--- config.mk ---
export PLATFORM = asap7
export DESIGN_NAME = dmem_arbiter
export DESIGN_NICKNAME = d
export VERILOG_FILES = /design/src/rtl/dmem_arbiter.sv
export SDC_FILE = /design/constraint.sdc
export NUM_CORES = 1
export LEC_CHECK = 0
export BUFFER_PORTS_ARGS = -buffer_cell BUFx3_ASAP7_75t_R
export CORE_ASPECT_RATIO = 1.1
export CORE_MARGIN = 0.75
export CORE_UTILIZATION = 53
export CORNER = BC
export DETAILED_ROUTE_END_ITERATION = 12
export PLACE_DENSITY_LB_ADDON = 0.12
export SLEW_MARGIN = 0
export SYNTH_ARGS = -nofsm -noshare
export SYNTH_HDL_FRONTEND = slang
export SYNTH_SLANG_ARGS = --single-unit
export TNS_END_PERCENT = 1
--- constraint.sdc ---
# times in ps, capacitances in fF
create_clock -name clk -period 365 [get_ports clk]
set_input_delay 91.25 -clock clk [delete_from_list [all_inputs] [get_ports clk]]
set_output_delay 91.25 -clock clk [all_outputs]
set_load 3 [all_outputs]
--- src/rtl/dmem_arbiter.sv ---
// dmem_arbiter: round-robin two-port arbiter and sequencer with lock and window checks in front of the single-port data memory
module dmem_arbiter #(
  parameter logic [31:0] BASE_ADDR = 32'h10010000,
  parameter int unsigned DEPTH_WORDS = 4096
) (
  input  logic        clk,
  input  logic        rst_n,
  input  logic [1:0]  req,
  input  logic [1:0]  we,
  input  logic [1:0]  lock,
  input  logic [31:0] addr0,
  input  logic [31:0] addr1,
  input  logic [31:0] wdata0,
  input  logic [31:0] wdata1,
  output logic [1:0]  ack,
  output logic [31:0] rdata,
  output logic        err,
  output logic        busy,
  output logic        memRead,
  output logic        memWrite,
  output logic [31:0] address,
  output logic [31:0] writeData,
  input  logic [31:0] readData
);
  typedef enum logic [1:0] {IDLE, ACCESS, RESP} state_t;
  localparam logic [32:0] LIMIT = {1'b0, BASE_ADDR} + 33'(4 * DEPTH_WORDS);
  state_t      r_state, w_next;
  logic        r_win, r_we, r_inr, r_rr_last, r_lock_v, r_lock_own, r_err;
  logic [31:0] r_addr, r_wdata, r_rdata;
  logic [1:0]  r_ack;
  logic [3:0]  r_cnt;
  logic [1:0]  w_req;
  logic        w_win, w_inr, w_blocked;
  logic [31:0] w_addr;
  always_comb begin
    w_req = r_lock_v ? req & (r_lock_own ? 2'b10 : 2'b01) : req;
    w_win = &w_req ? ~r_rr_last : w_req[1];
    w_addr = w_win ? addr1 : addr0;
    w_inr = {1'b0, w_addr} >= {1'b0, BASE_ADDR} && {1'b0, w_addr} < LIMIT && w_addr[1:0] == 2'b00;
    w_blocked = r_state == IDLE && r_lock_v && req[~r_lock_own];
    w_next = r_state == IDLE ? (|w_req ? ACCESS : IDLE) : r_state == ACCESS ? RESP : IDLE;
  end
  always_ff @(posedge clk) begin
    if (!rst_n) begin
      r_state <= IDLE;
      r_win <= 1'b0;
      r_we <= 1'b0;
      r_inr <= 1'b0;
      r_rr_last <= 1'b1;
      r_lock_v <= 1'b0;
      r_lock_own <= 1'b0;
      r_err <= 1'b0;
      r_addr <= 32'd0;
      r_wdata <= 32'd0;
      r_rdata <= 32'd0;
      r_ack <= 2'b00;
      r_cnt <= 4'd0;
    end else begin
      r_state <= w_next;
      r_ack <= 2'b00;
      r_cnt <= w_blocked && r_cnt != 4'hf ? r_cnt + 4'd1 : 4'd0;
      if (w_blocked && r_cnt == 4'hf) r_lock_v <= 1'b0;
      if (r_state == IDLE && |w_req) begin
        r_win <= w_win;
        r_addr <= w_addr;
        r_we <= we[w_win];
        r_wdata <= w_win ? wdata1 : wdata0;
        r_inr <= w_inr;
      end
      if (r_state == ACCESS) begin
        r_rdata <= !r_we && r_inr ? readData : 32'd0;
        r_err <= ~r_inr;
        r_ack <= r_win ? 2'b10 : 2'b01;
      end
      if (r_state == RESP) begin
        r_rr_last <= r_win;
        r_lock_v <= lock[r_win];
        r_lock_own <= r_win;
      end
    end
  end
  assign ack = r_ack;
  assign rdata = r_rdata;
  assign err = r_err;
  assign busy = r_state != IDLE;
  assign memRead = rst_n && r_state == ACCESS && !r_we && r_inr;
  assign memWrite = rst_n && r_state == ACCESS && r_we && r_inr;
  assign address = r_addr;
  assign writeData = r_wdata;
endmodule

======== Word-level counts from Yosys, hierarchy flattened ========
Cells that the tools add are included.
storage, ports and cells
  input port bits ......................... 168
  register bits after elaboration ......... 111
operators by class
  muxes and demuxes ....................... 18
  bitwise operators ....................... 4
  $add $sub $neg .......................... 1
  equality and inequality tests ........... 4
  reduce and logical (&&, ||, !) cells .... 22
  $lt $le $gt $ge ......................... 5
operator list
  operator                                                              number
  2-to-1 mux 32 bit                                                     3
  greater-or-equal comparator 32 x 29 -> 1 bit (second input constant)  1
  < comparator 32 x 29 -> 1 bit (second input constant)                 1
  logical AND 1 bit                                                     13
  2-to-1 mux 1 bit                                                      10
  2-to-1 mux 2 bit                                                      5
  < comparator 1 x 2 -> 1 bit (second input constant)                   3
  AND reduction 2 bit                                                   3
  adder 4 x 1 -> 4 bit (second input constant)                          1
  == test 4 bit (second input constant)                                 1
  zero test 2 bit                                                       2
  inequality test 4 bit (second input constant)                         1
  nonzero test 2 bit                                                    2
  NOT 1 bit                                                             3
  AND 2 bit                                                             1
  == test 2 x 1 -> 1 bit (second input constant)                        1
  == test 2 bit (second input constant)                                 1
  OR reduction 2 bit                                                    1
  zero test 1 bit                                                       1

======== Depth between registers and ports, before layout ========
Gate-level depths: netlist of the first run.
  depth after elaboration ................. 9
  depth in mapped cells ................... 8
  depth with buffers taken out ............ 6

======== Worst setup path before layout of the first run ========
OpenSTA, ideal clock, no wires.
  kind .................................... input port to output port
  start ................................... in rst_n
  end ..................................... out memRead
  path buffers ............................ 3
  arrival time ............................ 186.3 ps
  cell stages on the path ................. 5
  setup slack ............................. 87.5 ps
  required time ........................... 273.8 ps
  cell sequence ........................... BUFx3 > AND3x1 > BUFx3 > AND3x1 > BUFx6f
on the way
  longest elaborated chain between the ends .. 3
RTL lines
  item                            line  RTL
  start, declared                 7     input logic rst_n,
  logical AND 1 bit (3 in a row)  86    assign memRead = rst_n && r_state == ACCESS && !r_we && r_inr;
  end, declared                   19    output logic memRead,
No other way between the ends.

======== Final worst setup path of the first run ========
  start ................................... reg r_state[0]
  end ..................................... out memRead
on the way
  longest elaborated chain between the ends .. 4
RTL lines
  item                            line  RTL
  start, declared                 27    state_t r_state, w_next;
  start signal, assigned          59    r_state <= w_next;
  == test 2 x 1 -> 1 bit          86
  logical AND 1 bit (3 in a row)  86
No other way between the ends.

==> out/results.ini, run 1 <==
[power_and_ir_drop]
irDropWorstVdd_v = 0.00343
powerDensity_mw_per_mm2 = 11900
p_leak_nw = 65.1

[finish]
area_delta_synth_final_pct = 31.2
fillCellCount = 814
antennaDiodeCount = 0
layout.cells.non_filler = 958
final_layout_size_suffix_gt1_share_pct = 43.4
final_util_pct = 71.1
multi_input_area_um2 = 34.3
fin_nets = 1029
regArea_um2 = 32.4

[sta]
skew_ps = 3.98
setup-tns-final_ps = 0
worst_pin_slew_ps = 200
max_freq_ghz = 3.60
period_minus_slack_ps = 278
rsz0062_at_grt = no
fin_crit_sh_pct = 76.1
fin_hold_ws_ps = 45.9
finalSetupViolCount = 0
slew_viol_final = 0
max_slew_margin_pct = 37.4
hold_violations = 0

[worst_setup_path]
r2r-start = r_lock_v
r2r_end = r_inr
critPathCapture = memRead
r2r_cells = 7
end_kind = output port
critPathLaunch = r_state[0]
crit_path_max_fanout = 5
startpoint_type = register
crit_arrival_ps = 187
critPathRequiredTime_ps = 274
reg2reg_slack_ps = 122
criticalPathCategory = register to output port

[clock_network]
cts.repair.resized = 0
post-cts-setup-buffers = 0
cts-htree-levels = 3
cts.clk_slew.worst_paths_ps = 27
clockBufferDepth = 2
cts_root_buf = BUFx4
numCtsBuffers = 9
clock_sinks = 111
hold_buffers = 0
tritoncts = built
insertion_delay_ps = 52

[yosys]
syn_area_um2 = 77.1
ys_warn_count = 1
syn_nets = 796
synthArstFlopShare_pct = 0
synth_top_cells_by_count = 111 x DFFHQNx1, 109 x INVx1, 73 x AND3x1
synth.yosys.seq_area_share_pct = 42.0
synthDistinctLibCells = 28
synth_top_area_cell = DFFHQNx1
synth_most_common_cell = DFFHQNx1
syn_inst = 628
synth_area_leaders = DFFHQNx1 42%, OA211x2 10%, AND3x1 8.3%
synth_area_per_cell_um2 = 0.123
synthFlopType = DFFHQNx1
synth_top_area_share_pct = 42.0
ys_ff_latch = 111

[drt]
firstDrtPassIters = 4
drtIter0Drc = 180
via_count = 6559
wl_per_cell_um = 1.91
drc_errors = 0
vias_per_cell = 6.85
routed_wl_mm = 1.83
ant_nets = 0

[outcome]
status = finished clean

[place]
dp.cells = 942
routabilityCongestion = 0.570
dp_hpwl_mm = 1.39
portBuffers = 269

[floorplanning]
die_x_um = 13.0
die_y_um = 14.1
coreArea_um2 = 142
std_cell_rows = 46
initial_core_util_pct = 54.2
dieArea_um2 = 184
boundaryPins = 270

[global_route]
grt_use_m3_pct = 23.6
gr-usage-all-layers_pct = 12.0
grt_max_degree = 108
grt_pass1_wl_mm = 2.84
use_m2_pct = 23.7
m4_usage_pct = 6.54
grt-busiest-layer = M2
first_global_vias = 6415
grt_overflow = 0

[min_path]
hp-class = register to register

[flow_run]
drv_cap = 0

flip-flops by register name (all words and copies together) (netlist names):
register    cells
address        32
rdata          32
writeData      32
r_cnt           4
ack             2
r_state         2
err             1
r_inr           1
r_lock_own      1
r_lock_v        1
r_rr_last       1
r_we            1
r_win           1
through the flow:
step | instance area [um2] | setup WS (ps) | power, mW
2_1_floorplan | 77.1 | 87.5 | 0.820
3_3_place_gp | 98.8 | 86.4 | 0.924
3_5_place_dp | 98.8 | 88.1 | 0.927
4_1_cts | 101 | 86.3 | 1.20
5_1_grt | 101 | 79.7 | 1.23
6_report | 101 | 87.2 | 1.20
cells in the final DEF (no fill, tap or decap), drive strengths merged:
cell type    n
AND2         5
AND3        73
AND4         2
AO21        72
AO221        1
AO32        33
AOI21        2
AOI211       1
BUF        288
CKINVDC      1
DFFHQN     111
INV        116
NAND2       71
NOR2         3
OA21         1
OA211       68
OAI21        3
OR2          1
OR3          2
OR4          6
OR5          4
XOR2         2
where the power goes:
group          leakage [nW]  switching [mW]  internal [mW]
clock network          1.78           0.173          0.118
logic                  45.3           0.172          0.196
registers              18.0          0.0304          0.514
routing by layer:
layer,vias to the layer above,routed length [um]
M7,-,0
M6,0,0
M5,0,130
M4,140,270
M3,570,837
M2,3242,596
M1,2607,-
worst min path at each step:
| stage | end | from | depth (start not counted) |
|---|---|---|---|
| global route | rdata[28] | readData[28] | 2 |
| detailed placement | r_rr_last | r_rr_last | 2 |
| finish | r_rr_last | r_rr_last | 2 |
| CTS | r_rr_last | r_rr_last | 2 |
| floorplan | r_rr_last | r_rr_last | 2 |
| global placement | r_rr_last | r_rr_last | 2 |
cell type report:
cell class | count | area share [%]
Tap cell | 92 | 2.65
Clock buffer | 11 | 1.46
Sequential cell | 111 | 32.0
Clock inverter | 5 | 0.836
Inverter | 112 | 4.89
Timing Repair Buffer | 277 | 24.2
Multi-Input combinational cell | 350 | 34.0
worst max-delay path, cell delays in order (launching register included):
cell	delay [ps]
DFFHQNx1	53
INVx2	14
AND3x1	28
AND3x1	23
BUFx3	17
logic make-up after synthesis:
kind of cell	after synthesis	share of synthesized area, %
buffers and inverters	167	13.5
AOI/OAI and AO/OA	181	24.8
xor gates and xnor gates	2	0.416
DFF	111	42.0
and+or+nand+nor	167	19.3
Power figures use the tool's default switching activity.
==> inputs of run 2 (changes only) <==
- CORE_UTILIZATION: 53 -> 49
- clock period: 365 -> 260 ps (I/O delays scaled with it)
==> run 2 against run 1 <==
Total power up 41%; first-iteration DRC count down 37%; register-to-register slack lost 70 ps; critical endpoint unchanged; largest cell class unchanged; setup slack got worse by 78 ps; highest routed layer unchanged; wire length rose by 1.6%.
==> out/results.ini, run 2 (synthesis results as in run 1) <==
[finish]
regArea_um2 = 32.4  ; unchanged
final_util_pct = 66.3  ; -4.8 points
fillCellCount = 856  ; +5.2%
area_delta_synth_final_pct = 33.0
fin_area_um2 = 103  ; +1.4%
mostFrequentLayoutCells = 278 x BUFx3, 111 x DFFHQNx1, 109 x INVx1, 73 x AND3x1, 72 x AO21x1
layout_commonest_cell = BUFx3
antennaDiodeCount = 0  ; unchanged
fin_nets = 1039  ; +0.97%
multi_input_area_um2 = 34.3  ; unchanged
final_layout_size_suffix_gt1_share_pct = 44.1  ; +0.65 points

[drt]
routed_wl_mm = 1.86  ; +1.6%
wl_per_cell_um = 1.92  ; +0.12%
routed.top_layer = M5
dr_wl_m4_um = 242  ; -10%
drt-m2-wl_um = 655  ; +9.9%
drc_errors = 0  ; unchanged
dr_wl_m3_um = 820  ; -2.0%
ant_nets = 0  ; unchanged
via_count = 6581  ; +0.34%
firstDrtPassIters = 4  ; unchanged
drtIter0Drc = 113  ; -37%
vias_per_cell = 6.77  ; -1.1%

[sta]
fin_hold_ws_ps = 22.1  ; -23.8 ps
period_minus_slack_ps = 251
rsz0062_at_grt = no
finalSetupViolCount = 0  ; unchanged
worst_pin_slew_ps = 149  ; -51.8 ps
fin_crit_sh_pct = 96.5
hold_violations = 0  ; unchanged
setup-tns-final_ps = 0  ; unchanged
layout_setup_ws_ps = 9.17  ; -78.0 ps
slew_viol_final = 0  ; unchanged
max_slew_margin_pct = 53.6  ; +16 points
max_freq_ghz = 3.99
skew_ps = 3.76  ; -0.221 ps

[worst_setup_path]
crit_arrival_ps = 186  ; about the same
end_kind = output port
criticalPathCategory = register to output port
r2r_end = writeData[5]
r2r-start = r_lock_own
crit_path_max_fanout = 5  ; unchanged
critPathRequiredTime_ps = 195  ; -79 ps
critPathLaunch = r_state[0]
startpoint_type = register
r2r_cells = 7  ; unchanged
reg2reg_slack_ps = 53  ; -70 ps

[clock_network]
post-cts-setup-buffers = 0  ; unchanged
cts_root_buf = BUFx4
tritoncts = built
hold_buffers = 0  ; unchanged
numCtsBuffers = 9  ; unchanged
clockBufferDepth = 2  ; unchanged
insertion_delay_ps = 51  ; about the same
cts.clk_slew.worst_paths_ps = 25  ; about the same
clock_sinks = 111  ; unchanged
cts.repair.resized = 0  ; unchanged
cts-htree-levels = 3  ; unchanged

[floorplanning]
initial_core_util_pct = 49.8  ; -4.4 points
die_x_um = 13.5  ; +3.5%
std_cell_rows = 48  ; +4.3%
boundaryPins = 270  ; unchanged
dieArea_um2 = 197  ; +7.2%
die_y_um = 14.7  ; +3.6%
coreArea_um2 = 155  ; +8.8%

[place]
post-place-ws_ps = 26.8  ; -61.3 ps
routabilityCongestion = 0.600  ; +5.2%
dp_hpwl_mm = 1.44  ; +4.0%
portBuffers = 269  ; unchanged
placed_cell_area_um2 = 100  ; +1.3%

[global_route]
first_global_vias = 6380  ; -0.55%
gr-usage-all-layers_pct = 11.4  ; -0.65 points
grt_overflow = 0  ; unchanged
grt_pass1_wl_mm = 2.89  ; +1.7%
grt_max_degree = 108  ; unchanged

[min_path]
hold_depth = 2  ; unchanged
hp-class = input pin to register
min-delay-start = readData[23]
hold_end = rdata[23]

[outcome]
status = finished clean

[power_and_ir_drop]
irDropWorstVdd_v = 0.00483  ; +41%
p_leak_nw = 66.1  ; +1.6%
powerDensity_mw_per_mm2 = 16500  ; +39%

[flow_run]
drv_cap = 0  ; unchanged

## run 2: power breakdown
| group | internal [mW] | switching (mW) |
|---|---|---|
| logic | 0.278 | 0.245 |
| clock network | 0.165 | 0.243 |
| registers | 0.722 | 0.0421 |
## run 2: layer usage
| metal | GRT usage, % | vias up |
|---|---|---|
| M7 | 0 | - |
| M6 | 0 | 0 |
| M5 | 6.32 | 0 |
| M4 | 5.64 | 143 |
| M3 | 21.2 | 493 |
| M2 | 23.2 | 3318 |
| M1 | - | 2627 |
## run 2: how the worst max path moves through the flow
stage / to / slack (ps) / depth (start not counted)
4_1_cts: memRead / 7 / 4
3_3_place_gp: address[16] / 28 / 8
3_5_place_dp: address[16] / 27 / 8
2_1_floorplan: memRead / 35 / 5
6_report: memRead / 9 / 4
5_1_grt: memRead / 2 / 4
## run 2: worst max-delay path, cell delays in order, from the launching register on
cell	delay (ps)
DFFHQNx1	54
INVx2	14
AND3x1	28
AND3x1	22
BUFx3	16
## run 2: layout make-up
cell class                 count  share of cell area, %
sequential                   111                   31.6
timing repair buffer         287                   25.0
clock inverter                 5                  0.981
clock buffer                  11                   1.44
inverter                     112                   4.82
tap                           96                   2.73
multi-input combinational    350                   33.5
## run 2: through the flow
step           total power, mW  cells
2_1_floorplan             1.15    628
3_3_place_gp              1.31    956
3_5_place_dp              1.31    956
4_1_cts                   1.70    972
5_1_grt                   1.74    972
6_report                  1.70    972
